<file path="src/rtl/multi_track_loop_ctrl.sv">
// ---------------------------------------------------------------------------
// multi_track_loop_ctrl
//   Multi-track audio looper controller. The first recording sets the master
//   loop length. Later tracks are overdubbed phase-locked to that loop, one
//   loop pass at a time. The block drives the shared sample address and the
//   per-track record/play enables for the track memories.
//
// Ports
//   clk, rst      system clock, asynchronous active-high reset
//   sample_tick   one-cycle strobe per audio sample (address advance)
//   rec_req       per-track record button pulses (lowest index wins)
//   play_req      global run/stop toggle pulse
//   clear_req     erase all tracks and the loop length
//   addr          shared sample address
//   loop_len      captured loop length in samples (0 = none)
//   rec_en        per-track write enable (at most one bit set)
//   play_en       per-track read enable
//   track_valid   per-track "holds content" flags
//   wrap          one-cycle pulse on the tick where addr returns to 0
//   led_rec       any track recording
//   led_play      loop running
// ---------------------------------------------------------------------------
module multi_track_loop_ctrl #(
  parameter int NUM_TRACKS = 4,
  parameter int ADDR_W     = 16
) (
  input  logic                  clk,
  input  logic                  rst,
  input  logic                  sample_tick,
  input  logic [NUM_TRACKS-1:0] rec_req,
  input  logic                  play_req,
  input  logic                  clear_req,
  output logic [ADDR_W-1:0]     addr,
  output logic [ADDR_W:0]       loop_len,
  output logic [NUM_TRACKS-1:0] rec_en,
  output logic [NUM_TRACKS-1:0] play_en,
  output logic [NUM_TRACKS-1:0] track_valid,
  output logic                  wrap,
  output logic                  led_rec,
  output logic                  led_play
);

  typedef enum logic [1:0] {S_EMPTY, S_REC_MASTER, S_RUN, S_STOP} state_e;

  localparam logic [ADDR_W-1:0] ADDR_MAX = '1;

  state_e                state_q, state_d;
  logic [ADDR_W-1:0]     addr_q, addr_d;
  logic [ADDR_W:0]       loop_len_q, loop_len_d;
  logic [NUM_TRACKS-1:0] master_q, master_d;   // one-hot master track
  logic [NUM_TRACKS-1:0] arm_q, arm_d;         // one-hot armed overdub track
  logic [NUM_TRACKS-1:0] rec_en_q, rec_en_d;
  logic [NUM_TRACKS-1:0] play_en_q, play_en_d;
  logic [NUM_TRACKS-1:0] valid_q, valid_d;
  logic                  wrap_q, wrap_d;
  logic                  led_rec_q, led_rec_d;
  logic                  led_play_q, led_play_d;

  logic [NUM_TRACKS-1:0] sel;          // lowest set bit of rec_req
  logic                  at_end;       // addr is the last sample of the loop
  logic                  auto_stop;    // master recording fills the address space
  logic [ADDR_W:0]       master_len;   // samples recorded including this tick

  // NOTE: every variable below gets a default before the case so no path
  // leaves one unassigned; otherwise synthesis would infer latches.
  always_comb begin
    state_d    = state_q;
    addr_d     = addr_q;
    loop_len_d = loop_len_q;
    master_d   = master_q;
    arm_d      = arm_q;
    rec_en_d   = rec_en_q;
    valid_d    = valid_q;
    wrap_d     = 1'b0;
    sel        = rec_req & (~rec_req + NUM_TRACKS'(1));
    at_end     = ({1'b0, addr_q} == loop_len_q - (ADDR_W+1)'(1));
    auto_stop  = sample_tick && (addr_q == ADDR_MAX);
    master_len = {1'b0, addr_q} + (ADDR_W+1)'(sample_tick);

    if (clear_req) begin
      state_d    = S_EMPTY;
      addr_d     = '0;
      loop_len_d = '0;
      master_d   = '0;
      arm_d      = '0;
      rec_en_d   = '0;
      valid_d    = '0;
    end else begin
      case (state_q)
        S_EMPTY: begin
          // play_req outranks rec_req; it is ignored here but still blocks it.
          if (!play_req && sel != '0) begin
            state_d  = S_REC_MASTER;
            master_d = sel;
            addr_d   = '0;
            rec_en_d = sel;
          end
        end

        S_REC_MASTER: begin
          if (play_req) begin
            state_d  = S_EMPTY;
            addr_d   = '0;
            master_d = '0;
            rec_en_d = '0;
          end else begin
            if (sample_tick) addr_d = addr_q + ADDR_W'(1);
            if ((sel & master_q) != '0 || auto_stop) begin
              rec_en_d = '0;
              addr_d   = '0;
              if (master_len == '0) begin
                state_d = S_EMPTY;
              end else begin
                state_d    = S_RUN;
                loop_len_d = master_len;
                valid_d    = master_q;
                wrap_d     = auto_stop;
              end
            end
          end
        end

        S_RUN: begin
          if (play_req) begin
            // A running overdub keeps what it has written so far.
            state_d  = S_STOP;
            arm_d    = '0;
            valid_d  = valid_q | rec_en_q;
            rec_en_d = '0;
          end else begin
            if (sample_tick) begin
              addr_d = at_end ? '0 : addr_q + ADDR_W'(1);
              if (at_end) begin
                wrap_d   = 1'b1;
                valid_d  = valid_q | rec_en_q;   // finished pass
                rec_en_d = arm_q;                // armed track starts at addr 0
                arm_d    = '0;
              end
            end
            // Requests are judged against the registered arm/record state so
            // a request landing on a wrap cannot start a recording early.
            if (sel != '0) begin
              if (arm_q == '0 && rec_en_q == '0) begin
                arm_d = sel;
              end else if ((sel & arm_q) != '0) begin
                arm_d    = '0;
                rec_en_d = rec_en_d & ~sel;
              end else if ((sel & rec_en_q) != '0) begin
                rec_en_d = '0;
                valid_d  = valid_d | sel;
              end
            end
          end
        end

        S_STOP: begin
          if (play_req) begin
            state_d = S_RUN;
            addr_d  = '0;
          end
        end

        default: state_d = S_EMPTY;
      endcase
    end

    play_en_d  = (state_d == S_RUN) ? valid_d : '0;
    led_rec_d  = |rec_en_d;
    led_play_d = (state_d == S_RUN);
  end

  // NOTE: sequential state uses non-blocking assignments so every flop
  // samples the pre-edge values of the others.
  always_ff @(posedge clk or posedge rst) begin
    if (rst) begin
      state_q    <= S_EMPTY;
      addr_q     <= '0;
      loop_len_q <= '0;
      master_q   <= '0;
      arm_q      <= '0;
      rec_en_q   <= '0;
      play_en_q  <= '0;
      valid_q    <= '0;
      wrap_q     <= 1'b0;
      led_rec_q  <= 1'b0;
      led_play_q <= 1'b0;
    end else begin
      state_q    <= state_d;
      addr_q     <= addr_d;
      loop_len_q <= loop_len_d;
      master_q   <= master_d;
      arm_q      <= arm_d;
      rec_en_q   <= rec_en_d;
      play_en_q  <= play_en_d;
      valid_q    <= valid_d;
      wrap_q     <= wrap_d;
      led_rec_q  <= led_rec_d;
      led_play_q <= led_play_d;
    end
  end

  assign addr        = addr_q;
  assign loop_len    = loop_len_q;
  assign rec_en      = rec_en_q;
  assign play_en     = play_en_q;
  assign track_valid = valid_q;
  assign wrap        = wrap_q;
  assign led_rec     = led_rec_q;
  assign led_play    = led_play_q;

endmodule

</file>
<file path="config.mk">
export PLATFORM = asap7
export DESIGN_NAME = multi_track_loop_ctrl
export DESIGN_NICKNAME = d
export VERILOG_FILES = /design/src/rtl/multi_track_loop_ctrl.sv
export SDC_FILE = /design/constraint.sdc
export NUM_CORES = 1
export LEC_CHECK = 0
export BUFFER_PORTS_ARGS = -buffer_cell BUFx2_ASAP7_75t_R
export CORE_UTILIZATION = 30
export CORNER = BC
export DETAILED_ROUTE_END_ITERATION = 10
export GPL_TIMING_DRIVEN = 0
export PLACE_DENSITY = 0.46
export SLEW_MARGIN = 40
export SYNTH_ARGS = -nofsm -noshare
export SYNTH_HDL_FRONTEND = slang
export SYNTH_SLANG_ARGS = --single-unit
</file>
<file path="constraint.sdc">
# times in ps, capacitances in fF
create_clock -name clk -period 500 [get_ports clk]
set_input_delay 25 -clock clk [delete_from_list [all_inputs] [get_ports clk]]
set_output_delay 25 -clock clk [all_outputs]
set_load 5 [all_outputs]
</file>
### Word level (Yosys, flattened, before mapping)

Index checks and enable logic that the tools add are counted.

| word-level totals | value |
|---|---|
| flip-flop bits (word level) | 58 |
| input bits | 9 |
| output and inout bits | 48 |

| operators by class | value |
|---|---|
| muxes and demuxes | 74 |
| reductions and logical operators | 21 |
| bitwise gates (word level) | 9 |
| add/sub/neg operators | 4 |
| eq/ne operators | 14 |

Operators by type and width:

| operator | count |
|---|---|
| $mux W4 | 40 |
| $mux W16 | 9 |
| $mux W17 | 5 |
| $pmux W16 S4 | 1 |
| $and A4 B4 Y4 | 5 |
| $add A16 B1 Y17 | 1 |
| $eq A16 B17 Y1 | 1 |
| $logic_not A17 Y1 | 1 |
| $sub A17 B1 Y17 const B | 1 |
| $add A16 B1 Y16 const B | 1 |
| $eq A16 B16 Y1 const B | 1 |
| $pmux W4 S2 | 2 |
| $reduce_bool A4 Y1 | 4 |
| $ne A3 B3 Y1 const B | 5 |
| $mux W2 | 7 |
| $pmux W4 S3 | 1 |
| $logic_not A4 Y1 | 2 |
| $not A4 Y4 | 2 |
| $or A4 B4 Y4 | 2 |
| $pmux W2 S4 | 1 |
| $mux W1 | 7 |
| $eq A2 B2 Y1 const B | 3 |
| $reduce_bool A2 Y1 | 3 |
| $ne A5 B5 Y1 const B | 1 |
| 14 further kinds | 16 |

### Depth between registers and ports, before layout

Gate-level depths: netlist (run 1).

| depth | value |
|---|---|
| word-level depth | 16 |
| gate-level depth with buffers | 12 |
| mapped depth without buffers | 9 |

### Least setup slack after synthesis (run 1)

No wires, ideal clock.

| timing path | value |
|---|---|
| path kind | reg-to-reg |
| start | reg addr_q[6] (netlist: addr[6]) |
| end | reg play_en_q[0] (netlist: play_en[0]) |
| stages on the path, launching flop included | 11 |
| setup slack | 167.2 ps |
| data arrival time | 317.2 ps |
| path through | DFFASRHQNx1 -> BUFx6f -> OR4x1 -> OR4x2 -> OR5x1 -> AO211x2 -> OR5x1 -> NAND3x2 -> OAI21x1 -> OA221x2 -> AOI211x1 |

| between the ends | value |
|---|---|
| cells in the longest elaborated chain, start to end | 15 |
| elaborated cells on any way between the ends | 29 |
| those cells by class | add/sub (1); eq/ne (3); mux (21); bitwise (1); reduce/logical (3) |

RTL lines:

| element | RTL line | RTL |
|---|---|---|
| start: declaration | 48 | `logic [ADDR_W-1:0] addr_q, addr_d;` |
| start signal: assignment | 189 | `addr_q <= addr_d;` |
| branches (longest 14 deep; another with $add A16 B1 Y17) | -- |  |
| $mux W4 (*) | 167 | `play_en_d = (state_d == S_RUN) ? valid_d : '0;` |
| named net play_en_d[0] | 53 | `logic [NUM_TRACKS-1:0] play_en_q, play_en_d;` |
| end signal: assignment | 194 | `play_en_q <= play_en_d;` |
| end: declaration | 53 |  |

Mark *: on every way through the listed nets, which the timed path passes. The select of a mux whose other input is x is not followed.
A chain may end at the register's enable or synchronous reset.

### Worst setup path in the final report (run 1)

| timing path | value |
|---|---|
| start | reg addr_q[4] (netlist: addr[4]) |
| end | reg addr_q[11] (netlist: addr[11]) |

| between the ends | value |
|---|---|
| cells in the longest elaborated chain, start to end | 7 |
| elaborated cells on any way between the ends | 15 |
| those cells by class | add/sub (1); eq/ne (3); mux (8); reduce/logical (3) |

RTL lines:

| element |
|---|
| branches (longest 7 deep; another with $add A16 B1 Y16) |

Parallel ways; which one is timed is not known. The select of a mux whose other input is x is not followed.

==> results.sh, run 1 <==
export IMPL_netlist_cell_type_count=41
export IMPL_grt_pass1_wl_mm=2.76
export IMPL_static_leakage_uw=0.0458
export IMPL_layout_cell_area_non_filler_um2=80.8
export IMPL_max_slew_margin=0.810
export IMPL_num_nets_final=657
export IMPL_finalCriticalPeriod_ps=370
export IMPL_flow_area_growth_from_synthesis_pct=17.5
export IMPL_maximum_number_of_pins_on_one_net_before_global_route_repair=26
export IMPL_critPathMaxFanout=10
export IMPL_powerDensity_nw_per_um2=4420
export IMPL_timing_worst_setup_path_type="flip-flop to flip-flop"
export IMPL_maxCapViolCount=0
export IMPL_buffer_ports_inserted=51
export IMPL_die_width_um=17.1
export IMPL_status="finished, final reports clean"
export IMPL_first_iter_violations=124
export IMPL_clkTransAtPathRegs_ps=17
export IMPL_syn_instance_count=525
export IMPL_wl_per_cell_um=2.35
export IMPL_yosys_top_cell_by_area="DFFASRHQNx1"
export IMPL_setup_tns_ps=0
export IMPL_ys_warn_count=1
export IMPL_post_route_drc_count=0
export IMPL_async_flop_share=1.00
export IMPL_insertedDiodeCount=0
export IMPL_routed_via_count=5553
export IMPL_placement_rows=55
export IMPL_final_setup_violation_count=0
export IMPL_detail_route_vias_per_cell=7.28
export IMPL_crit_path_buf_inv_count=3
export IMPL_arrival_ps=403
export IMPL_aggregate_global_route_resource_usage=0.0735
export IMPL_grt_pass1_vias=5001
export IMPL_detailedRoute_firstPassIterationCount=4
export IMPL_routed_wl_mm=1.80
export IMPL_antenna_violating_nets_post_route=0
export IMPL_synthMostInstantiatedCell="INVx1"
export IMPL_floorplan_die_height_um=17.1
export IMPL_timing_worst_slew_pin_value_ps=60.9
export IMPL_globalRouteOverflowTotal=0
export IMPL_fin_crit_sh=0.740
export IMPL_drive_above_1_share=0.351
export IMPL_pin_count=57
export IMPL_cts_path_max_buffers=2
export IMPL_path_cells="BUFx6f -> OR4x1 -> OR4x2 -> OR5x1 -> NAND3x1 -> AND3x1 -> OR3x1 -> BUFx3 -> BUFx3 -> NAND2x2 -> OAI22x1"
export IMPL_cts_sinks=58
export IMPL_timing_critical_path_to_type="flip-flop"
export IMPL_fmax_mhz=2700
export IMPL_critPathTopFamily="simple AND/OR/NAND/NOR gates"
export IMPL_core_area_um2=224
export IMPL_post_route_util=0.361
export IMPL_p_total_uw=357
export IMPL_cts_hold_buffers_added=2
export IMPL_cpMostUsedCell="BUFx3"
export IMPL_irDropWorstVdd_v=0.00163
export IMPL_post_dp_hpwl_mm=1.40
export IMPL_yosys_top_cells_count="69 x INVx1, 58 x DFFASRHQNx1, 37 x OR3x1, 30 x AO21x1"
export IMPL_hold_class="input pin to flip-flop"
export IMPL_ys_top_cells_by_area="DFFASRHQNx1 32%, XNOR2x2 5.4%, OR3x1 4.7%"
export IMPL_synth_top_area_share=0.320
export IMPL_tritoncts_num_buffers=9
export IMPL_synth_top_flop_cell="DFFASRHQNx1"
export IMPL_clock_tree_htree_level_count=3
export IMPL_die_area_um2=294
export IMPL_synth_seq_cells=58
export IMPL_final_setup_skew_ps=2.99
export IMPL_initial_util=0.307
export IMPL_worstSkewPairLatency_ps=47
export IMPL_routability_congestion=0.584
export IMPL_critical_path_slowest_cell="OR5x1"
export IMPL_ctsResizeCount=0
export IMPL_rsz0062_at_grt="false"
export IMPL_worstSetupStartpointType="flip-flop"
export IMPL_synth_area_per_cell_um2=0.131
export IMPL_timing_final_max_slew_violations=0
export IMPL_cts_repair_timing_setup_buffer_count=0
export IMPL_part_of_the_yosys_area_used_for_sequential_elements=0.320
export IMPL_worst_ep_required_time_ps=533
export IMPL_mappedNetlistArea_um2=68.8
export IMPL_clock_tree_root_cell="BUFx4"
export IMPL_cts_tree="built"
export IMPL_slowest_delay_ps=49
export IMPL_hold_viol=0
export IMPL_placedInstanceArea_um2=78.8
## cells by family after synthesis
kind of cell,after synthesis,share of synthesized area
AOI/OAI and AO/OA,137,0.245
xor gates and xnor gates,35,0.0816
buffers and inverters,105,0.0878
DFF,58,0.320
other,1,0.000636
and+or+nand+nor,189,0.265
## final cells by class
cell class	instances	area [µm²]
Sequential cell	58	22.0
Timing Repair Buffer	55	4.51
Inverter	69	3.03
Fill cell	1165	143
Tie cell	58	2.54
Tap cell	110	3.21
Clock buffer	11	1.39
Multi-Input combinational cell	361	40.7
Clock inverter	5	0.423
Buffer	36	3.02
## path summary, 6_finish.rpt
kind	cells past startpoint	start	endpoint	slack (ps)
max	11	addr[4]$_DFFE_PP0P_	addr[11]$_DFFE_PP0P_	130
min	3	clear_req	wrap$_DFF_PP0_	3
max reg2reg	11	addr[4]$_DFFE_PP0P_	addr[11]$_DFFE_PP0P_	130
min reg2reg	1	arm_q[3]$_DFFE_PP0P_	arm_q[3]$_DFFE_PP0P_	42
max in group asynchronous	5	rst	loop_len[6]$_DFFE_PP0P_	442
min in group asynchronous	4	rst	led_play$_DFF_PP0_	9
## worst min-delay path, stage by stage
cell	delay (ps)
BUFx2	18
OR3x1	15
INVx1	5
## cell usage in the layout, fill, tap and decap left out, types with 8 or more instances in the layout
cell type,count
BUFx2,78
INVx1,68
DFFASRHQNx1,58
TIEHIx1,58
OR3x1,37
AO21x1,30
NOR2x1,26
AND3x1,26
XNOR2x2,23
OA21x2,22
NAND2x1,20
AND2x2,18
OA211x2,18
AND4x1,16
OAI21x1,13
XOR2x2,12
OR4x1,11
OR2x2,11
AO221x1,10
AOI21x1,10
BUFx4,9
AOI211x1,8
## power by group
| group | leakage (µW) | switching, µW | internal (µW) |
|---|---|---|---|
| Clock | 0.00145 | 76.1 | 75.7 |
| Sequential | 0.00581 | 3.22 | 102 |
| Combinational | 0.0385 | 56.9 | 43.7 |
| Total | 0.0458 | 136 | 221 |
## metrics by stage
stage                     worst slack (ps)  hold slack (ps)  instances
final                                  130             3.36        763
after CTS                              134             1.53        763
after floorplan                        167             39.3        582
after global routing                   122             2.27        763
after global placement                 139             42.2        743
after detailed placement               138             35.5        745
## metal layers
layer  routed length [µm]  global-route usage  vias up
M1                      -                   -     2038
M4                    119              0.0176       49
M7                      0                   0        -
M3                    819               0.136      298
M2                    814               0.188     3168
M5                     41              0.0183        0
M6                      0                   0        0
## state kept, by name (all words and copies together) (netlist names)
| signal | cells |
|---|---|
| loop_len | 17 |
| addr | 16 |
| arm_q | 4 |
| master_q | 4 |
| play_en | 4 |
| rec_en | 4 |
| track_valid | 4 |
| state_q | 2 |
| led_play | 1 |
| led_rec | 1 |
| wrap | 1 |
Power figures use the tool's default switching activity.
==> run 2: changes to the inputs <==
--- a/config.mk
+++ b/config.mk
@@ -5,12 +5,13 @@
 export SDC_FILE = /design/constraint.sdc
 export NUM_CORES = 1
 export LEC_CHECK = 0
+export ABC_AREA = 1
 export BUFFER_PORTS_ARGS = -buffer_cell BUFx2_ASAP7_75t_R
 export CORE_UTILIZATION = 30
 export CORNER = BC
 export DETAILED_ROUTE_END_ITERATION = 10
 export GPL_TIMING_DRIVEN = 0
-export PLACE_DENSITY = 0.46
+export PLACE_DENSITY = 0.48
 export SLEW_MARGIN = 40
 export SYNTH_ARGS = -nofsm -noshare
 export SYNTH_HDL_FRONTEND = slang
==> constraint.sdc (replaced) <==
# times in ps, capacitances in fF
create_clock -name clk -period 320 [get_ports clk]
set_input_delay 16 -clock clk [delete_from_list [all_inputs] [get_ports clk]]
set_output_delay 16 -clock clk [all_outputs]
set_load 5 [all_outputs]
==> run 2 against run 1 <==
  * Critical path depth up 4
  * Worst setup slack worse by 120 ps
  * Final cell count increased by 13%
  * Core utilization rose by 1.1 points
  * Wire length fell by 3.2%
  * Non-clock buffer count is 11 higher
  * Worst hold slack improved by 5.7 ps
  * Count of clock-buffer cells in the layout increased by 3
  * Maximum frequency rose by 20%
  * Clock skew hardly changed
  * Synthesized cell count up 14%
  * Register-to-register slack worse by 120 ps
==> results.sh, run 2 <==
export IMPL_final_setup_skew_ps=2.97
export IMPL_part_of_the_yosys_area_used_for_sequential_elements=0.297
export IMPL_synth_top_flop_cell="DFFASRHQNx1"
export IMPL_critical_path_slowest_cell="DFFASRHQNx1"
export IMPL_critPathTopFamily="simple AND/OR/NAND/NOR gates"
export IMPL_fmax_mhz=3240
export IMPL_hold_viol=0
export IMPL_routability_congestion=0.538
export IMPL_layout_cells_most_common="INVx1"
export IMPL_timing_worst_setup_path_type="flip-flop to flip-flop"
export IMPL_worstSetupStartpointType="flip-flop"
export IMPL_yosys_top_cell_by_area="DFFASRHQNx1"
export IMPL_hold_class="input pin to flip-flop"
export IMPL_tritoncts_num_buffers=9
export IMPL_first_iter_violations=86
export IMPL_whs_path_depth=3
export IMPL_final_hold_worst_slack_ps=9.05
export IMPL_buffer_ports_inserted=54
export IMPL_clock_tree_htree_level_count=3
export IMPL_status="finished, final reports clean"
export IMPL_timing_critical_path_to_type="flip-flop"
export IMPL_grt_busiest_layer="M2"
export IMPL_async_flop_share=1.00
export IMPL_routed_via_count=5437
export IMPL_synth_seq_cells=58
export IMPL_grt_pass1_wl_mm=2.71
export IMPL_fin_crit_sh=0.964
export IMPL_post_dp_hpwl_mm=1.41
export IMPL_irDropWorstVdd_v=0.00259
export IMPL_drive_above_1_share=0.309
export IMPL_clkTransAtPathRegs_ps=15
export IMPL_placedInstanceArea_um2=84.4
export IMPL_globalRoutem2Util=0.155
export IMPL_ys_top_cells_by_area="DFFASRHQNx1 30%, XOR2x2 10%, NOR2x1 9.8%"
export IMPL_floorplan_die_height_um=17.7
export IMPL_worstSkewPairLatency_ps=47
export IMPL_slowest_delay_ps=43
export IMPL_final_setup_violation_count=0
export IMPL_final_cell_mix="93 x INVx1, 81 x NOR2x1, 69 x BUFx2"
export IMPL_cts_sinks=58
export IMPL_detail_route_vias_per_cell=6.28
export IMPL_filler_cell_count=1255
export IMPL_core_area_um2=241
export IMPL_initial_util=0.307
export IMPL_yosys_top_cells_count="96 x INVx1, 83 x NOR2x1, 61 x NAND2x1, 58 x DFFASRHQNx1, 47 x XOR2x2"
export IMPL_num_nets_final=756
export IMPL_layout_cell_area_non_filler_um2=89.6
export IMPL_die_width_um=17.7
export IMPL_static_leakage_uw=0.0525
export IMPL_crit_path_buf_inv_count=3
export IMPL_use_m3=0.143
export IMPL_setup_tns_ps=0
export IMPL_antenna_violating_nets_post_route=0
export IMPL_maximum_number_of_pins_on_one_net_before_global_route_repair=24
export IMPL_cts_path_max_buffers=2
export IMPL_powerDensity_nw_per_um2=7030
export IMPL_flow_area_growth_from_synthesis_pct=21.0
export IMPL_synth_area_per_cell_um2=0.124
export IMPL_die_area_um2=314
export IMPL_mappedNetlistArea_um2=74.0
export IMPL_grt_pass1_vias=5203
export IMPL_pin_count=57
export IMPL_finalCriticalPeriod_ps=309
export IMPL_area_taken_by_multi_input_logic_gates_um2=46.6
export IMPL_placement_rows=57
export IMPL_post_route_drc_count=0
export IMPL_critical_path_cell_count=15
export IMPL_clock_tree_root_cell="BUFx4"
export IMPL_timing_worst_slew_pin_value_ps=66.9
export IMPL_detailedRoute_firstPassIterationCount=4
export IMPL_netlist_cell_type_count=34
export IMPL_insertedDiodeCount=0
export IMPL_timing_final_max_slew_violations=0
export IMPL_cts_tree="built"
export IMPL_synthMostInstantiatedCell="INVx1"
export IMPL_regArea_um2=22.0
export IMPL_syn_instance_count=597
export IMPL_max_slew_margin=0.791
export IMPL_largest_register_ff_count=17
export IMPL_critPathMaxFanout=10
export IMPL_ys_warn_count=1
export IMPL_maxCapViolCount=0
export IMPL_worst_ep_required_time_ps=354
export IMPL_aggregate_global_route_resource_usage=0.0677
export IMPL_arrival_ps=342
export IMPL_path_cells="BUFx6f -> NOR2x2 -> AND2x2 -> INVx2 -> NOR2x1 -> NAND2x1 -> XOR2x2 -> NAND2x1 -> NOR2x1 -> NAND3x1 -> OAI21x1 -> NOR2x2 -> BUFx4f -> AO21x1 -> AOI21x1"
export IMPL_globalRouteOverflowTotal=0
export IMPL_r2r_worst_path_cells=15
export IMPL_routed_wl_mm=1.74
export IMPL_rsz0062_at_grt="false"
export IMPL_global_route_usage_m4=0.0139
export IMPL_synth_top_area_share=0.297
export IMPL_wl_per_cell_um=2.01
## run 2: cell types whose count changed after synthesis, moves of 27 or more
cell and change:
INVx1 +27, OR3x1 -37, NOR2x1 +57, XOR2x2 +35, AOI21x1 +32, NAND2x1 +41
## run 2: timing repair
action                                  CTS  global route
hold buffers                              4             1
setup buffers                             9            11
cloned                                    1             0
resized for setup                        10             8
endpoints found under the setup margin   47            32
pin swaps                                 5             5
hold endpoints to repair                 19             1
## run 2: worst reg2reg max path, delay by kind of cell, from the launching register on
family                 cells  stage delay, ps
AND/OR/NAND/NOR            8             122
flip-flops                 1              43
buffers and inverters      3              52
AO/OA/AOI/OAI              3              50
XOR/XNOR                   1              29
## run 2: kinds of logic after synthesis
| kind of cell | after synthesis | share of synthesized area |
|---|---|---|
| compound gates | 135 | 0.206 |
| xor+xnor | 55 | 0.119 |
| buf+inv | 120 | 0.0835 |
| flops | 58 | 0.297 |
| other cells | 1 | 0.000591 |
| simple gates | 228 | 0.294 |
## run 2: path summary, 6_finish.rpt
kind / startpoint / endpoint / slack, ps
worst max-delay path: addr[0]$_DFFE_PP0P_ / loop_len[8]$_DFFE_PP0P_ / 11
worst min-delay path: clear_req / state_q[1]$_DFF_PP0_ / 9
worst max register to register: addr[0]$_DFFE_PP0P_ / loop_len[8]$_DFFE_PP0P_ / 11
worst min register to register: loop_len[16]$_DFFE_PP0P_ / loop_len[16]$_DFFE_PP0P_ / 44
max in group asynchronous: rst / loop_len[0]$_DFFE_PP0P_ / 229
min in group asynchronous: rst / play_en[0]$_DFF_PP0_ / 14
## run 2: layout make-up
cell class	count	area share
Inverter	99	0.0493
Tie cell	58	0.0283
Clock buffer	14	0.0215
Sequential cell	58	0.245
Timing Repair Buffer	81	0.0747
Clock inverter	2	0.00179
Buffer	21	0.0213
Tap cell	114	0.0371
Multi-Input combinational cell	419	0.520
## run 2: layer usage
layer,vias to the layer above,wire (µm)
M4,29,91
M2,3046,712
M7,-,0
M5,0,30
M3,215,902
M6,0,0
M1,2147,-
## run 2: power breakdown
part | switching (µW) | total [µW] | leakage, µW | internal (µW)
sequential | 4.18 | 165 | 0.00581 | 161
combinational | 118 | 197 | 0.0449 | 79.1
clock | 110 | 268 | 0.00176 | 158
total | 232 | 630 | 0.0525 | 398
## run 2: per-stage QoR
step / setup slack [ps] / power, µW / util / cells
after floorplan: 3.32 / 329 / - / 654
final: 11.5 / 630 / 0.372 / 866
after detailed placement: -31.8 / 358 / 0.350 / 824
after CTS: -4.07 / 632 / 0.366 / 854
after global placement: -28.9 / 353 / 0.348 / 822
after global routing: 0.281 / 652 / 0.372 / 866
==> run 3: changes to the inputs <==
--- a/config.mk
+++ b/config.mk
@@ -5,13 +5,14 @@
 export SDC_FILE = /design/constraint.sdc
 export NUM_CORES = 1
 export LEC_CHECK = 0
-export ABC_AREA = 1
+export ABC_AREA = 0
 export BUFFER_PORTS_ARGS = -buffer_cell BUFx2_ASAP7_75t_R
 export CORE_UTILIZATION = 30
 export CORNER = BC
 export DETAILED_ROUTE_END_ITERATION = 10
 export GPL_TIMING_DRIVEN = 0
 export PLACE_DENSITY = 0.48
+export SKIP_LAST_GASP = 1
 export SLEW_MARGIN = 40
 export SYNTH_ARGS = -nofsm -noshare
 export SYNTH_HDL_FRONTEND = slang
==> run 3 against run 2 <==
  * The run now ends with negative setup slack unresolved
  * Design area is 4.5% lower
  * Clock power is 3% lower
  * Sequential power hardly changed
  * Die area is 6.3% lower
  * Register-to-register slack worse by 17 ps
  * Clock skew is 0.44 ps higher
  * Worst setup slack worse by 17 ps
  * Combinational power is 15% lower
  * Non-clock buffer count is 32 higher
  * Critical path depth is 4 lower
==> results.sh, run 3 (same netlist as run 1, synthesis figures left out) <==
export IMPL_largest_register_ff_count=17
export IMPL_clock_tree_htree_level_count=3
export IMPL_drive_above_1_share=0.401
export IMPL_wirelength_m2_um=808
export IMPL_worst_setup_path_start="addr[4]$_DFFE_PP0P_"
export IMPL_clock_power_share=0.440
export IMPL_detail_route_vias_per_cell=7.16
export IMPL_m4_length_um=124
export IMPL_floorplan_die_height_um=17.1
export IMPL_worst_slack_at_placement_ps=-30.1
export IMPL_final_cell_mix="78 x BUFx2, 68 x INVx1, 58 x DFFASRHQNx1, 58 x TIEHIx1, 50 x BUFx3"
export IMPL_hold_class="input pin to flip-flop"
export IMPL_clkTransAtPathRegs_ps=17
export IMPL_regToRegStartpoint="addr[4]$_DFFE_PP0P_"
export IMPL_static_leakage_uw=0.0531
export IMPL_critPathMaxFanout=5
export IMPL_die_width_um=17.1
export IMPL_maxCapViolCount=0
export IMPL_num_nets_final=700
export IMPL_powerDensity_nw_per_um2=6900
export IMPL_timing_worst_setup_path_type="flip-flop to flip-flop"
export IMPL_grt_pass1_wl_mm=2.83
export IMPL_detailedRoute_firstPassIterationCount=4
export IMPL_placement_rows=55
export IMPL_worstSetupStartpointType="flip-flop"
export IMPL_filler_cell_count=1172
export IMPL_first_iter_violations=99
export IMPL_cts_sinks=58
export IMPL_grt_pass1_vias=5190
export IMPL_antenna_violating_nets_post_route=0
export IMPL_share_of_power_burned_in_combinational_logic=0.283
export IMPL_fmax_mhz=3070
export IMPL_finalWorstSetupSlack_ps=-5.32
export IMPL_violations_in_the_final_reports="negative setup slack"
export IMPL_rsz0062_at_grt="true"
export IMPL_buffer_ports_inserted=51
export IMPL_maximum_number_of_pins_on_one_net_before_global_route_repair=24
export IMPL_timing_critical_path_to_type="flip-flop"
export IMPL_finalCriticalPeriod_ps=325
export IMPL_sequentialPowerShare=0.277
export IMPL_routed_wl_mm=1.86
export IMPL_final_cell_count_no_fill=806
export IMPL_cts_path_max_buffers=2
export IMPL_cts_tree="built"
export IMPL_status="complete, but fails checks"
export IMPL_die_area_um2=294
export IMPL_layout_cells_most_common="BUFx2"
export IMPL_irDropWorstVdd_v=0.00247
export IMPL_insertedDiodeCount=0
export IMPL_swShare=0.341
export IMPL_post_route_drc_count=0
export IMPL_clock_tree_root_cell="BUFx4"
export IMPL_final_setup_violation_count=8
export IMPL_max_slew_margin=0.808
export IMPL_fin_crit_sh=1.02
export IMPL_post_dp_hpwl_mm=1.41
export IMPL_worst_ep_required_time_ps=352
export IMPL_layout_cell_area_non_filler_um2=85.6
export IMPL_pin_count=57
export IMPL_timing_worst_slew_pin_value_ps=61.4
export IMPL_final_setup_skew_ps=3.40
export IMPL_power_report_internal_total_uw=389
export IMPL_worstHoldStart="rec_req[0]"
export IMPL_flow_area_growth_from_synthesis_pct=24.4
export IMPL_tritoncts_num_buffers=9
export IMPL_p_total_uw=590
export IMPL_globalRouteOverflowTotal=0
export IMPL_timing_final_max_slew_violations=0
export IMPL_hold_viol=0
export IMPL_core_area_um2=224
export IMPL_routability_congestion=0.573
export IMPL_wl_per_cell_um=2.31
export IMPL_placedInstanceArea_um2=79.2
export IMPL_placedCellCount=746
export IMPL_aggregate_global_route_resource_usage=0.0752
export IMPL_arrival_ps=357
export IMPL_routed_wl_m3_um=889
export IMPL_post_route_util=0.382
export IMPL_power_switching_uw=201
export IMPL_initial_util=0.307
export IMPL_worstSkewPairLatency_ps=47
export IMPL_routed_via_count=5774
[run 3: path summary, 6_finish.rpt]
kind                                            to  slack [ps]  cells past startpoint
max reg2reg                   play_en[1]$_DFF_PP0_          -5                     11
max                           play_en[1]$_DFF_PP0_          -5                     11
min reg2reg                   arm_q[3]$_DFFE_PP0P_          43                      1
min                           arm_q[0]$_DFFE_PP0P_           4                      3
min in group asynchronous     play_en[3]$_DFF_PP0_           7                      5
max in group asynchronous  loop_len[6]$_DFFE_PP0P_         253                      7
[run 3: cell type report]
cell class	count	area [µm²]	share of cell area
Tie cell	58	2.54	0.0297
Buffer	34	3.13	0.0366
Tap cell	110	3.21	0.0375
Inverter	69	3.03	0.0354
Sequential cell	58	22.0	0.257
Multi-Input combinational cell	361	41.3	0.482
Clock buffer	16	2.01	0.0235
Timing Repair Buffer	100	8.38	0.0980
[run 3: power by group through the flow]
stage | combinational (µW) | clock (µW) | sequential, µW
after floorplan | 135 | 0 | 168
after global placement | 154 | 0 | 168
after detailed placement | 159 | 0 | 168
after CTS | 165 | 263 | 164
after global routing | 174 | 272 | 164
final | 167 | 260 | 164
[run 3: metrics by stage]
stage	hold slack (ps)	setup TNS, ps
floorplan	33.7	-29.7
finish	3.87	-18.2
global placement	42.6	-1000
detailed placement	25.7	-1039
global route	2.44	-101
CTS	1.84	-27.1
[run 3: critical path, cell delays in order, from the launching register on]
cell and delay, ps:
DFFASRHQNx1 43, BUFx6f 16, OR4x1 27, BUFx3 17
OR5x1 32, XNOR2x2 20, AO221x1 22, OR5x1 41
NAND3x2 22, OAI21x1 19, OA221x2 35, AOI211x1 12
[run 3: what timing repair did]
action / CTS / global route
hold buffers: 6 / 0
setup buffers: 29 / 9
gates cloned: 1 / 1
gates resized for setup: 11 / 6
setup endpoints to repair: 44 / 31
pin swaps: 13 / 11
endpoints found under the hold margin: 28 / 0
[run 3: metal layers]
layer | up-vias | share of wire | GRT usage
M3 | 290 | 0.48 | 0.146
M4 | 46 | 0.067 | 0.0165
M7 | - | 0 | 0
M6 | 0 | 0 | 0
M1 | 2123 | - | -
M2 | 3315 | 0.43 | 0.187
M5 | 0 | 0.021 | 0.0172
